<file path="config.mk">
export PLATFORM = asap7
export DESIGN_NAME = mul_arbiter_flat
export DESIGN_NICKNAME = d
export VERILOG_FILES = /design/src/rtl/mul_arbiter_pkg.sv /design/src/rtl/mul_arbiter_if.sv /design/src/rtl/mul_seq8.sv /design/src/rtl/mul_arbiter.sv /design/src/flat_wrapper.sv
export SDC_FILE = /design/constraint.sdc
export NUM_CORES = 1
export LEC_CHECK = 0
export BUFFER_PORTS_ARGS = -buffer_cell BUFx2_ASAP7_75t_R
export CAP_MARGIN = 20
export CORE_AREA = 2 2 10.4 16.8
export CORNER = WC
export CTS_BUF_LIST = BUFx16f_ASAP7_75t_R
export DETAILED_ROUTE_END_ITERATION = 8
export DIE_AREA = 0 0 12.4 18.8
export PLACE_DENSITY = 0.85
export SLEW_MARGIN = 10
export SYNTH_ARGS = -nofsm -noshare
export SYNTH_HDL_FRONTEND = slang
export SYNTH_SLANG_ARGS = --single-unit
</file>
<file path="constraint.sdc">
# times in ps, capacitances in fF
create_clock -name clk -period 520 [get_ports clk]
set_clock_uncertainty 20 [all_clocks]
set_input_delay 52 -clock clk [delete_from_list [all_inputs] [get_ports clk]]
set_output_delay 52 -clock clk [all_outputs]
set_load 1 [all_outputs]
</file>
<file path="src/rtl/mul_arbiter_pkg.sv">
// Shared types and constants for the mul_arbiter block.
// Signed operation is selected at build time with MUL_ARBITER_SIGNED_EN.
package mul_arbiter_pkg;

  localparam int OP_W     = 8;
  localparam int PROD_W   = 16;
  localparam int MUL_ITER = 8;
  localparam int CNT_W    = $clog2(MUL_ITER);

  typedef enum logic [1:0] {
    IDLE,
    MUL,
    DONE
  } state_t;

  // Magnitude of a two's complement operand; -128 maps to 0x80, which is
  // still the correct magnitude when read as unsigned.
  function automatic logic [OP_W-1:0] abs_op(input logic [OP_W-1:0] v);
    return v[OP_W-1] ? ((~v) + OP_W'(1)) : v;
  endfunction

endpackage

</file>
<file path="src/rtl/mul_arbiter_if.sv">
// Requester and result handshake bundle for mul_arbiter.
// master: requesters plus result consumer; slave: the arbiter.
interface mul_arbiter_if;
  import mul_arbiter_pkg::*;

  logic [1:0]        req_valid;
  logic [OP_W-1:0]   req_a0;
  logic [OP_W-1:0]   req_b0;
  logic [OP_W-1:0]   req_a1;
  logic [OP_W-1:0]   req_b1;
  logic [1:0]        req_ready;
  logic              res_valid;
  logic              res_ready;
  logic [PROD_W-1:0] res_data;
  logic              res_id;
  logic              busy;

  modport master (
    output req_valid, req_a0, req_b0, req_a1, req_b1, res_ready,
    input  req_ready, res_valid, res_data, res_id, busy
  );

  modport slave (
    input  req_valid, req_a0, req_b0, req_a1, req_b1, res_ready,
    output req_ready, res_valid, res_data, res_id, busy
  );

endinterface

</file>
<file path="src/rtl/mul_seq8.sv">
// Iterative 8x8 shift-add multiplier datapath, one partial product per step.
// 'product' is the value the accumulator takes on the current edge, so the
// full result is visible together with 'last' on the eighth step.
module mul_seq8
  import mul_arbiter_pkg::*;
(
  input  logic              clk,
  input  logic              rst_n,
  input  logic              load,
  input  logic              step,
  input  logic [OP_W-1:0]   a,
  input  logic [OP_W-1:0]   b,
  output logic [PROD_W-1:0] product,
  output logic              last
);

  logic [PROD_W-1:0] mcand_q, mcand_d;
  logic [PROD_W-1:0] acc_q, acc_d;
  logic [OP_W-1:0]   mplier_q, mplier_d;
  logic [CNT_W-1:0]  cnt_q, cnt_d;

  // Load fresh operands or perform one shift-add step.
  always_comb begin
    mcand_d  = mcand_q;
    mplier_d = mplier_q;
    acc_d    = acc_q;
    cnt_d    = cnt_q;
    if (load) begin
      mcand_d  = PROD_W'(a);
      mplier_d = b;
      acc_d    = '0;
      cnt_d    = '0;
    end else if (step) begin
      if (mplier_q[0]) acc_d = acc_q + mcand_q;
      mcand_d  = mcand_q << 1;
      mplier_d = mplier_q >> 1;
      cnt_d    = cnt_q + CNT_W'(1);
    end
  end

  assign product = acc_d;
  assign last    = step && !load && (cnt_q == CNT_W'(MUL_ITER - 1));

  // Datapath registers.
  always_ff @(posedge clk or negedge rst_n) begin
    if (!rst_n) begin
      mcand_q  <= '0;
      mplier_q <= '0;
      acc_q    <= '0;
      cnt_q    <= '0;
    end else begin
      mcand_q  <= mcand_d;
      mplier_q <= mplier_d;
      acc_q    <= acc_d;
      cnt_q    <= cnt_d;
    end
  end

endmodule

</file>
<file path="src/rtl/mul_arbiter.sv">
// Round-robin arbiter sharing one mul_seq8 between two requesters.
// Optional macro MUL_ARBITER_SIGNED_EN: two's complement operands/product.
module mul_arbiter
  import mul_arbiter_pkg::*;
(
  input  logic          clk,
  input  logic          rst_n,
  mul_arbiter_if.slave  bus
);

  state_t            state_q, state_d;
  logic              ptr_q, ptr_d;
  logic              id_q, id_d;
  logic              res_valid_q, res_valid_d;
  logic              res_id_q, res_id_d;
  logic              busy_q, busy_d;
  logic [PROD_W-1:0] res_data_q, res_data_d;

  logic              grant;
  logic [1:0]        ready;
  logic              load;
  logic              step;
  logic              last;
  logic [OP_W-1:0]   sel_a, sel_b;
  logic [OP_W-1:0]   op_a, op_b;
  logic [PROD_W-1:0] product;
  logic [PROD_W-1:0] final_prod;

  // Pick the requester: a lone requester wins, a tie goes to the pointer.
  // Ready is held low during reset so the port reads zero while rst_n is low.
  always_comb begin
    grant = ptr_q;
    if (bus.req_valid == 2'b01)      grant = 1'b0;
    else if (bus.req_valid == 2'b10) grant = 1'b1;
    ready = 2'b00;
    if (rst_n && (state_q == IDLE) && (bus.req_valid != 2'b00)) ready[grant] = 1'b1;
  end

  assign bus.req_ready = ready;
  assign load  = |ready;
  assign sel_a = grant ? bus.req_a1 : bus.req_a0;
  assign sel_b = grant ? bus.req_b1 : bus.req_b0;

`ifdef MUL_ARBITER_SIGNED_EN
  logic sign_q, sign_d;

  assign op_a       = abs_op(sel_a);
  assign op_b       = abs_op(sel_b);
  assign final_prod = sign_q ? ((~product) + PROD_W'(1)) : product;

  // Sign of the product in flight, captured at acceptance.
  always_comb begin
    sign_d = sign_q;
    if (load) sign_d = sel_a[OP_W-1] ^ sel_b[OP_W-1];
  end

  // Sign register.
  always_ff @(posedge clk or negedge rst_n) begin
    if (!rst_n) sign_q <= 1'b0;
    else        sign_q <= sign_d;
  end
`else
  assign op_a       = sel_a;
  assign op_b       = sel_b;
  assign final_prod = product;
`endif

  mul_seq8 u_seq (
    .clk     (clk),
    .rst_n   (rst_n),
    .load    (load),
    .step    (step),
    .a       (op_a),
    .b       (op_b),
    .product (product),
    .last    (last)
  );

  // Control FSM: accept in IDLE, iterate in MUL, hold the result in DONE.
  always_comb begin
    state_d     = state_q;
    ptr_d       = ptr_q;
    id_d        = id_q;
    res_valid_d = res_valid_q;
    res_data_d  = res_data_q;
    res_id_d    = res_id_q;
    step        = 1'b0;
    unique case (state_q)
      IDLE: begin
        if (load) begin
          state_d = MUL;
          ptr_d   = ~grant;
          id_d    = grant;
        end
      end
      MUL: begin
        step = 1'b1;
        if (last) begin
          state_d     = DONE;
          res_valid_d = 1'b1;
          res_data_d  = final_prod;
          res_id_d    = id_q;
        end
      end
      DONE: begin
        if (bus.res_ready) begin
          state_d     = IDLE;
          res_valid_d = 1'b0;
        end
      end
      default: state_d = IDLE;
    endcase
    busy_d = (state_d != IDLE);
  end

  // State, pointer and result registers.
  always_ff @(posedge clk or negedge rst_n) begin
    if (!rst_n) begin
      state_q     <= IDLE;
      ptr_q       <= 1'b0;
      id_q        <= 1'b0;
      res_valid_q <= 1'b0;
      res_data_q  <= '0;
      res_id_q    <= 1'b0;
      busy_q      <= 1'b0;
    end else begin
      state_q     <= state_d;
      ptr_q       <= ptr_d;
      id_q        <= id_d;
      res_valid_q <= res_valid_d;
      res_data_q  <= res_data_d;
      res_id_q    <= res_id_d;
      busy_q      <= busy_d;
    end
  end

  assign bus.res_valid = res_valid_q;
  assign bus.res_data  = res_data_q;
  assign bus.res_id    = res_id_q;
  assign bus.busy      = busy_q;

endmodule
</file>
<file path="src/flat_wrapper.sv">
// flat-port wrapper written by rule: the top's interface ports become plain ports
module mul_arbiter_flat import mul_arbiter_pkg::*;
  (clk, rst_n, bus_req_valid, bus_req_a0, bus_req_b0, bus_req_a1, bus_req_b1, bus_res_ready, bus_req_ready, bus_res_valid, bus_res_data, bus_res_id, bus_busy);
  mul_arbiter_if bus_i ();
  input  logic clk;
  input  logic rst_n;
  input wire logic [$bits(bus_i.req_valid)-1:0] bus_req_valid;
  input wire logic [$bits(bus_i.req_a0)-1:0] bus_req_a0;
  input wire logic [$bits(bus_i.req_b0)-1:0] bus_req_b0;
  input wire logic [$bits(bus_i.req_a1)-1:0] bus_req_a1;
  input wire logic [$bits(bus_i.req_b1)-1:0] bus_req_b1;
  input wire logic [$bits(bus_i.res_ready)-1:0] bus_res_ready;
  output wire logic [$bits(bus_i.req_ready)-1:0] bus_req_ready;
  output wire logic [$bits(bus_i.res_valid)-1:0] bus_res_valid;
  output wire logic [$bits(bus_i.res_data)-1:0] bus_res_data;
  output wire logic [$bits(bus_i.res_id)-1:0] bus_res_id;
  output wire logic [$bits(bus_i.busy)-1:0] bus_busy;
  assign bus_i.req_valid = bus_req_valid;
  assign bus_i.req_a0 = bus_req_a0;
  assign bus_i.req_b0 = bus_req_b0;
  assign bus_i.req_a1 = bus_req_a1;
  assign bus_i.req_b1 = bus_req_b1;
  assign bus_i.res_ready = bus_res_ready;
  assign bus_req_ready = bus_i.req_ready;
  assign bus_res_valid = bus_i.res_valid;
  assign bus_res_data = bus_i.res_data;
  assign bus_res_id = bus_i.res_id;
  assign bus_busy = bus_i.busy;
  mul_arbiter u_core (.clk(clk), .rst_n(rst_n), .bus(bus_i));
endmodule
</file>
==> results_dict.tcl, run 1 <==
set metrics [dict create \
    clockBufferDepth 2 \
    drc_errors 0 \
    grt_max_degree 67 \
    crit_path_max_fanout 4 \
    tightest_slew_ps 209.0 \
    track_usage_pct 7.943 \
    yosys.area_share.simple_pct 17.38 \
    finalCriticalPeriod_ps 545.2 \
    hold_buffers 0 \
    synth_comb_area_leader "compound AO/OA/AOI/OAI gates" \
    numCtsBuffers 9 \
    fin_util_pct 66.13 \
    crit_buf_inv 0 \
    die_x_microns 12.40 \
    wl_m2_microns 404 \
    synth_area_leaders "DFFASRHQNx1, AND2x2, OAI21x1" \
    rsz0062_at_grt "true" \
    pin_count 58 \
    setup_viol 8 \
    syn_area_sq_um 64.59 \
    cts_htree_levels 3 \
    gp_congestion 0.6078 \
    critical_path_class "register to register" \
    grt_overflow_total 0 \
    grt_pass1_wl_mm 2.364 \
    die_height_microns 18.80 \
    firstDrtPassIters 4 \
    coreArea_sq_um 121.2 \
    cp-end-kind "register" \
    post-route-period-util_pct 104.8 \
    clkSinkCount 66 \
    slew_violations 0 \
    grt_pass1_vias 4820 \
    cts_root_buf "BUFx16f" \
    ys_seq_area_share_pct 38.74 \
    drv_cap 0 \
    final_cell_mix "BUFx2, DFFASRHQNx1, TIEHIx1, INVx1, AND2x2" \
    status "finished, violations left" \
    pre_cts_ws_ps -30.46 \
    fmax_mhz 1834 \
    path_delay_family "simple AND/OR/NAND/NOR gates" \
    crit_path_max_incr_delay_ps 96 \
    crit_path_top_delay_cell "DFFASRHQNx1" \
    final_common_cell "BUFx2" \
    synth_cells 444 \
    wl_m4_microns 141 \
    initial_utilization_pct 53.27 \
    num-nets-final 645 \
    wirelength_mm 1.488 \
    synth_area_per_cell_sq_um 0.1455 \
    start_kind "register" \
    n_fill_cell 551 \
    final_antenna_net_count 0 \
    slew_headroom_pct 34.68 \
    crit_chain "NOR2x1 > FAx1 > MAJx2 > OA211x2 > OR3x1 > OA21x2 > XNOR2x1 > OR4x1 > NAND3x1" \
    dieArea_sq_um 233.1 \
    yosys.area_share.adder_pct 1.941 \
    fin_ws_ps -25.19 \
    m3_length_microns 870 \
    hold_path_class "input pin to register" \
    yosysTopAreaCell "DFFASRHQNx1" \
    ys_seq_elements 66 \
    yosysTopAreaCellShare_pct 38.74 \
    cts_tree "built" \
    path_clk_slew_ps 14 \
    crit_arrival_ps 554 \
    area_growth_pct 24.13 \
    synthDistinctLibCells 43 \
    drive_above_1_share_pct 45.10 \
    place_inst 696 \
    synth_xor_area_share_pct 5.734 \
    rrSetupSlack_ps -25 \
    violations "setup timing" \
    synth_ff_type "DFFASRHQNx1" \
    stdcell_count 720 \
    synth_compound_gate_area_share_pct 28.62 \
    yosysWarnings 1 \
    place_hpwl_mm 1.125 \
    powerDensity_mw_per_mm2 13310 \
    synth-async-reset-ratio_pct 100.0 \
    io_buffers 57 \
    first_iter_violations 139 \
    cp_data_required_time_ps 529 \
    p_leak_nw 773.6 \
    vias_per_cell 6.861 \
    vias 4940 \
    fp-row-count 54 \
    hold_violations 0 \
    clk_latency_ps 66 \
    ir_drop_mv 3.849 \
    antenna_cells 0 \
    wl_per_cell_microns 2.067 \
]
[flip-flops by register name (all words and copies together) (netlist names)]
name,cells
u_core.bus.res_id,1
u_core.id_q,1
u_core.u_seq.mcand_q,16
u_core.bus.busy,1
u_core.ptr_q,1
u_core.u_seq.cnt_q,3
u_core.state_q,2
u_core.bus.res_valid,1
u_core.u_seq.acc_q,16
u_core.bus.res_data,16
u_core.u_seq.mplier_q,8
[tightest hold or removal path, cell delays in order]
cell	delay, ps
BUFx2	21
OR3x1	27
NAND2x1	14
[metal layers]
metal	global-route usage, %	vias to the layer above	part of all wire, %
M2	13.15	2726	27
M3	19.15	339	58
M7	0	-	0
M6	0	0	0
M4	2.623	58	9.5
M1	-	1817	-
M5	3.288	0	4.8
[stage by stage]
step	hold slack [ps]	cell area (sq um)	setup TNS, ps	power (mW)
after floorplan	3.752	67.43	-187.3	0.7856
after global placement	61.56	76.06	-36.76	0.8825
after detailed placement	63.13	76.06	-95.54	0.8960
after CTS	8.414	80.00	-66.27	1.060
after global routing	8.510	80.18	-275.0	1.104
final	9.016	80.18	-115.5	1.067
[what timing repair did]
action | 4_1_cts | 5_1_grt
gates resized for setup | 5 | 2
pin swaps | 7 | 5
setup buffers | 6 | 2
setup endpoints to repair | 9 | 16
[kinds of logic after synthesis]
family / Yosys count
xor+xnor: 23
fa+ha+maj: 9
buf+inv: 74
simple gates: 125
flops: 66
compound gates: 146
other cells: 1
[report_power, final]
| group | total (mW) | internal [mW] | switching, mW |
|---|---|---|---|
| Sequential | 0.252 | 0.202 | 0.0501 |
| Combinational | 0.666 | 0.346 | 0.320 |
| Clock | 0.149 | 0.0957 | 0.0536 |
[synthesized netlist by cell type, types with 4 or more instances]
cell type    number
BUFx2            25
NOR2x1            9
OR2x2            12
OAI21x1          22
AOI22x1          11
BUFx6f            6
AND3x1           13
XOR2x2           14
DFFASRHQNx1      66
AOI211x1         10
INVx1            38
AOI21x1          14
AND2x2           34
OR4x1             4
MAJx2             8
AO222x2           6
XNOR2x2           8
AO21x1           24
NAND2x1          23
OA211x2          21
OR3x1            23
OA21x2           18
[cell type report]
type | count | area, sq um | share of cell area (%)
inverter | 38 | 1.691 | 2.109
multi-input combinational | 303 | 34.67 | 43.24
sequential | 66 | 25.02 | 31.21
tap | 108 | 3.149 | 3.928
clock inverter | 7 | 0.4520 | 0.5637
clock buffer | 9 | 2.887 | 3.601
tie | 66 | 2.887 | 3.601
timing repair buffer | 123 | 9.419 | 11.75
[worst paths after layout]
check,start,endpoint,cells past startpoint
max,u_core.u_seq.acc_q[0],u_core.bus.res_data[10],9
min,bus_res_ready,u_core.bus.busy,3
max reg2reg,u_core.u_seq.acc_q[0],u_core.bus.res_data[10],9
min reg2reg,u_core.bus.res_data[15],u_core.bus.res_data[15],1
max in group asynchronous,rst_n,u_core.bus.res_data[9],2
min in group asynchronous,rst_n,u_core.bus.res_valid,2
Note: power is estimated with default switching activity, not from simulation.
==> run 2: changes to the inputs <==
Settings changed: ABC_AREA set to 1, MAX_ROUTING_LAYER set to M5, PLACE_DENSITY 0.85 to 0.83.
==> results_dict.tcl, run 2 <==
set metrics [dict create \
    startpoint "u_core.state_q[0]" \
    wl_per_cell_microns 1.748 \
    p_leak_nw 715.2 \
    m3_length_microns 722 \
    path_clk_slew_ps 15 \
    critical_path_class "register to register" \
    hold_path_class "input pin to register" \
    rrSetupSlack_ps 41 \
    ys_seq_area_share_pct 39.74 \
    clkSinkCount 66 \
    crit_buf_inv 4 \
    cts_htree_levels 3 \
    vias_per_cell 6.082 \
    tightest_slew_ps 196.5 \
    comb_power_share_pct 55.5 \
    final_cell_mix "BUFx2, INVx1, DFFASRHQNx1, TIEHIx1, NOR2x1" \
    yosys.area_share.adder_pct 0.5327 \
    antenna_cells 0 \
    die_height_microns 18.80 \
    synth_common_cells "INVx1, DFFASRHQNx1, NOR2x1" \
    wl_m2_microns 364 \
    drc_errors 0 \
    yosysTopAreaCellShare_pct 39.74 \
    syn_area_sq_um 62.96 \
    hold_violations 0 \
    place_hpwl_microns 966.3 \
    drv_cap 0 \
    crit_path_max_incr_delay_ps 105 \
    cts_tree "built" \
    initial_utilization_pct 51.92 \
    wl_m4_microns 107 \
    cp-end-kind "register" \
    final_common_cell "BUFx2" \
    powerDensity_mw_per_mm2 11810 \
    finalCriticalPeriod_ps 478.9 \
    num-nets-final 631 \
    crit_chain "BUFx2 > INVx3 > AND3x4 > INVx4 > AO21x1 > AO21x2 > INVx3 > AO21x2" \
    slew_violations 0 \
    grt_pass1_wl_mm 1.994 \
    numCtsBuffers 9 \
    synth_comb_area_leader "compound AO/OA/AOI/OAI gates" \
    power_frac_clock_pct 16.6 \
    clockBufferDepth 2 \
    hold_ws_ps 6.923 \
    crit_path_max_fanout 21 \
    synth.most_common_cell "INVx1" \
    track_usage_pct 8.709 \
    synth_xor_area_share_pct 5.952 \
    ys_seq_elements 66 \
    status "finished clean" \
    start_kind "register" \
    wirelength_mm 1.234 \
    fp-row-count 54 \
    setup_viol 0 \
    power.switching_uw 381.6 \
    setup_tns_ps 0 \
    gp_congestion 0.6899 \
    coreArea_sq_um 121.2 \
    die_x_microns 12.40 \
    final_antenna_net_count 0 \
    crit_path_top_delay_cell "DFFASRHQNx1" \
    netSwitchingFraction_pct 42.73 \
    synth_area_leaders "DFFASRHQNx1, NOR2x1, OAI21x1" \
    area_growth_pct 20.10 \
    seq_power_share_pct 27.9 \
    rsz0062_at_grt "false" \
    grt_overflow_total 0 \
    firstDrtPassIters 4 \
    p_int_uw 510.8 \
    dieArea_sq_um 233.1 \
    synthDistinctLibCells 39 \
    drive_above_1_share_pct 25.92 \
    crit_arrival_ps 490 \
    top_layer "M5" \
    synth_ff_type "DFFASRHQNx1" \
    synth_compound_gate_area_share_pct 25.38 \
    vias 4294 \
    io_buffers 57 \
    cts_root_buf "BUFx16f" \
    fmax_mhz 2088 \
    slew_headroom_pct 38.60 \
    ir_drop_mv 3.002 \
    synth-async-reset-ratio_pct 100.0 \
    post-route-period-util_pct 92.09 \
    grt_pass1_vias 4189 \
    yosys.area_share.simple_pct 18.11 \
    first_iter_violations 87 \
    synth_area_per_cell_sq_um 0.1348 \
    yosysWarnings 1 \
    path_delay_family "buffers and inverters" \
    yosysTopAreaCell "DFFASRHQNx1" \
    synth_cells 467 \
    r2r-start "u_core.state_q[0]" \
    hp-start "bus_res_ready" \
    grt_max_degree 67 \
    pin_count 58 \
    clk_latency_ps 65 \
    cp_data_required_time_ps 531 \
]
run 2: path summary, 6_finish.rpt:
check | endpoint | depth (start not counted)
worst max-delay path | u_core.bus.res_data[5] | 8
worst min-delay path | u_core.bus.res_valid | 3
worst max register to register | u_core.bus.res_data[5] | 8
worst min register to register | u_core.bus.res_valid | 1
max in group asynchronous | u_core.bus.res_data[8] | 2
min in group asynchronous | u_core.bus.res_data[13] | 2
run 2: what timing repair did:
action	CTS	global route
setup endpoints to repair	1	1
pin swaps	0	1
hold buffers	1	0
endpoints found under the hold margin	1	0
setup buffers	1	8
gates resized for setup	1	0
run 2: final cells by class:
| type | count | area (sq um) |
|---|---|---|
| Timing Repair Buffer | 79 | 5.992 |
| Inverter | 81 | 3.762 |
| Tap cell | 108 | 3.149 |
| Clock inverter | 7 | 0.4520 |
| Multi-Input combinational cell | 290 | 31.46 |
| Sequential cell | 66 | 25.02 |
| Clock buffer | 9 | 2.887 |
| Tie cell | 66 | 2.887 |
| Fill cell | 620 | 45.64 |
run 2: worst register-to-register path: stages, from the launching register on:
cell	delay, ps
DFFASRHQNx1	105
BUFx2	54
INVx3	15
AND3x4	64
INVx4	52
AO21x1	51
AO21x2	43
INVx3	13
AO21x2	28
run 2: kinds of logic (layout without fill, tap and decap cells):
kind of cell	count (synthesis)	in the layout
AOI/OAI and AO/OA	143	143
adders and majority gates	2	2
DFF	66	66
other	1	66
xor gates and xnor gates	23	23
and+or+nand+nor	122	122
buffers and inverters	110	176
run 2: power groups by stage:
stage,sequential (mW),clock [mW],combinational [mW]
6_report,0.249,0.148,0.496
5_1_grt,0.253,0.153,0.521
4_1_cts,0.249,0.149,0.494
3_5_place_dp,0.252,0,0.489
3_3_place_gp,0.250,0,0.481
2_1_floorplan,0.248,0,0.444
run 2: stage by stage:
step	util, %	instance area [sq um]	setup slack [ps]	instances	total power [mW]
floorplan	-	65.80	67.53	532	0.6913
global placement	58.99	71.53	45.05	680	0.7309
detailed placement	58.99	71.53	36.40	680	0.7404
CTS	61.88	75.03	5.274	698	0.8916
global route	62.36	75.61	27.41	706	0.9275
finish	62.36	75.61	41.11	706	0.8930
run 2: layer usage:
metal / vias up / GRT usage, %
M2: 2342 / 11.36
M6: 0 / -
M4: 44 / 2.692
M3: 230 / 16.05
M5: 0 / 1.983
M7: - / -
M1: 1678 / -
==> run 3: changes to the inputs <==
Settings changed: REMOVE_ABC_BUFFERS set to 1.
==> results_dict.tcl, run 3 (same netlist as run 2, synthesis figures left out) <==
set metrics [dict create \
    status "finished clean" \
    rsz0062_at_grt "false" \
    cts_tree "built" \
    power.switching_uw 392.1 \
    drv_cap 0 \
    num-nets-final 629 \
    hp-start "bus_res_ready" \
    total_power_uw 905.9 \
    setup_tns_ps 0 \
    post-route-period-util_pct 91.62 \
    hold_path_class "input pin to register" \
    p_leak_nw 710.5 \
    grt_max_degree 66 \
    drc_errors 0 \
    wl_m2_microns 354 \
    final_common_cell "BUFx2" \
    crit_chain "BUFx2 > INVx3 > AND3x4 > INVx4 > AO21x1 > AO21x2 > INVx3 > AO21x2" \
    netSwitchingFraction_pct 43.28 \
    wl_m4_microns 119 \
    clkSinkCount 66 \
    hold_ws_ps 3.934 \
    grt_pass1_vias 4243 \
    hold_depth 3 \
    wl_per_cell_microns 1.805 \
    die_x_microns 12.40 \
    cts_root_buf "BUFx16f" \
    rrSetupSlack_ps 44 \
    n_fill_cell 638 \
    slew_violations 0 \
    wirelength_mm 1.271 \
    r2r-start "u_core.state_q[0]" \
    drive_above_1_share_pct 25.84 \
    initial_utilization_pct 51.92 \
    coreArea_sq_um 121.2 \
    fp-row-count 54 \
    ir_drop_mv 3.415 \
    crit_buf_inv 4 \
    first_iter_violations 169 \
    seq_power_share_pct 27.5 \
    vias 4326 \
    io_buffers 57 \
    hold_violations 0 \
    finalCriticalPeriod_ps 476.4 \
    hold_path_end "u_core.bus.res_valid" \
    worstReg2RegEnd "u_core.bus.res_data[5]" \
    crit_path_top_delay_cell "DFFASRHQNx1" \
    powerDensity_mw_per_mm2 11950 \
    p_int_uw 513.2 \
    firstDrtPassIters 4 \
    numCtsBuffers 9 \
    slew_headroom_pct 39.76 \
    start_kind "register" \
    m3_length_microns 739 \
    die_height_microns 18.80 \
    antenna_cells 0 \
    final_cell_mix "BUFx2, INVx1, DFFASRHQNx1, TIEHIx1, NOR2x1" \
    place_hpwl_microns 995.4 \
    path_clk_slew_ps 16 \
    tightest_slew_ps 192.8 \
    critical_path_class "register to register" \
    comb_power_share_pct 54.7 \
    track_usage_pct 8.883 \
    pin_count 58 \
    cp_data_required_time_ps 532 \
    clk_latency_ps 66 \
    power_frac_clock_pct 17.8 \
    clockBufferDepth 2 \
    crit_arrival_ps 488 \
    grt_overflow_total 0 \
    crit_path_max_fanout 21 \
    grt_pass1_wl_mm 2.009 \
    vias_per_cell 6.145 \
    cp-end-kind "register" \
    final_antenna_net_count 0 \
    reg2regPathDepth 8 \
    place_inst 681 \
    path_delay_family "buffers and inverters" \
    stdcell_count 704 \
    setup_viol 0 \
    crit_path_max_incr_delay_ps 105 \
    cts_htree_levels 3 \
    fmax_mhz 2099 \
    gp_congestion 0.6681 \
    area_growth_pct 20.45 \
    dieArea_sq_um 233.1 \
]
-- run 3: cell count changes in the layout (fill, tap and decap cells not counted) --
cell	delta
BUFx5	+2
INVx1	-1
INVx6	+2
INVx8	+1
INVx2	-4
CKINVDCx5p33	+1
INVx3	+1
BUFx6f	-3
BUFx2	-1
-- run 3: how the worst max path moves through the flow --
stage                            startpoint                        to  slack [ps]  cells past startpoint
after floorplan           u_core.state_q[1]      u_core.bus.res_valid         -86                      5
after global placement    u_core.state_q[0]  u_core.u_seq.mplier_q[5]          52                      6
after detailed placement  u_core.state_q[0]   u_core.u_seq.mcand_q[1]          41                      6
after CTS                 u_core.state_q[1]          bus_req_ready[0]           6                      5
after global routing      u_core.state_q[1]          bus_req_ready[0]          32                      5
final                     u_core.state_q[0]    u_core.bus.res_data[5]          44                      8
-- run 3: area by class of cell --
cell class                 instances  area, sq um  area share (%)
sequential                        66        25.02           32.99
clock buffer                       9        2.887           3.807
multi-input combinational        290        31.46           41.49
clock inverter                     7       0.9477           1.250
timing repair buffer              77        5.715           7.537
tie                               66        2.887           3.807
tap                              108        3.149           4.153
inverter                          81        3.762           4.961
-- run 3: routing by layer --
metal,global-route usage [%],share of wire (%),up-vias
M7,-,0,-
M6,-,0,0
M5,2.731,4.6,0
M4,3.003,9.4,45
M3,16.15,58,223
M2,10.97,28,2386
M1,-,-,1672
-- run 3: stage by stage --
step	instance area [sq um]	setup slack (ps)	util (%)
2_1_floorplan	63.12	-85.68	-
3_3_place_gp	71.47	52.45	58.95
3_5_place_dp	71.47	40.91	58.95
4_1_cts	75.61	5.761	62.36
5_1_grt	75.83	31.64	62.54
6_report	75.83	43.60	62.54
-- run 3: timing repair --
| item | CTS | global route |
|---|---|---|
| hold endpoints to repair | 2 | 0 |
| pin swaps | 0 | 1 |
| setup endpoints to repair | 1 | 1 |
| resized for setup | 1 | 0 |
| hold buffers | 3 | 0 |
| setup buffers | 1 | 3 |
-- run 3: worst register-to-register path, delay by kind of cell (launching register included) --
family                 cells  stage delay, ps
buffers and inverters      4             129
AOI/OAI and AO/OA          3             124
DFF                        1             105
and+or+nand+nor            1              65
-- run 3: power groups by stage --
stage               clock [mW]  combinational, mW  sequential [mW]
global route             0.167              0.520            0.253
finish                   0.161              0.496            0.249
floorplan                    0              0.409            0.249
global placement             0              0.483            0.250
CTS                      0.163              0.496            0.249
detailed placement           0              0.490            0.252
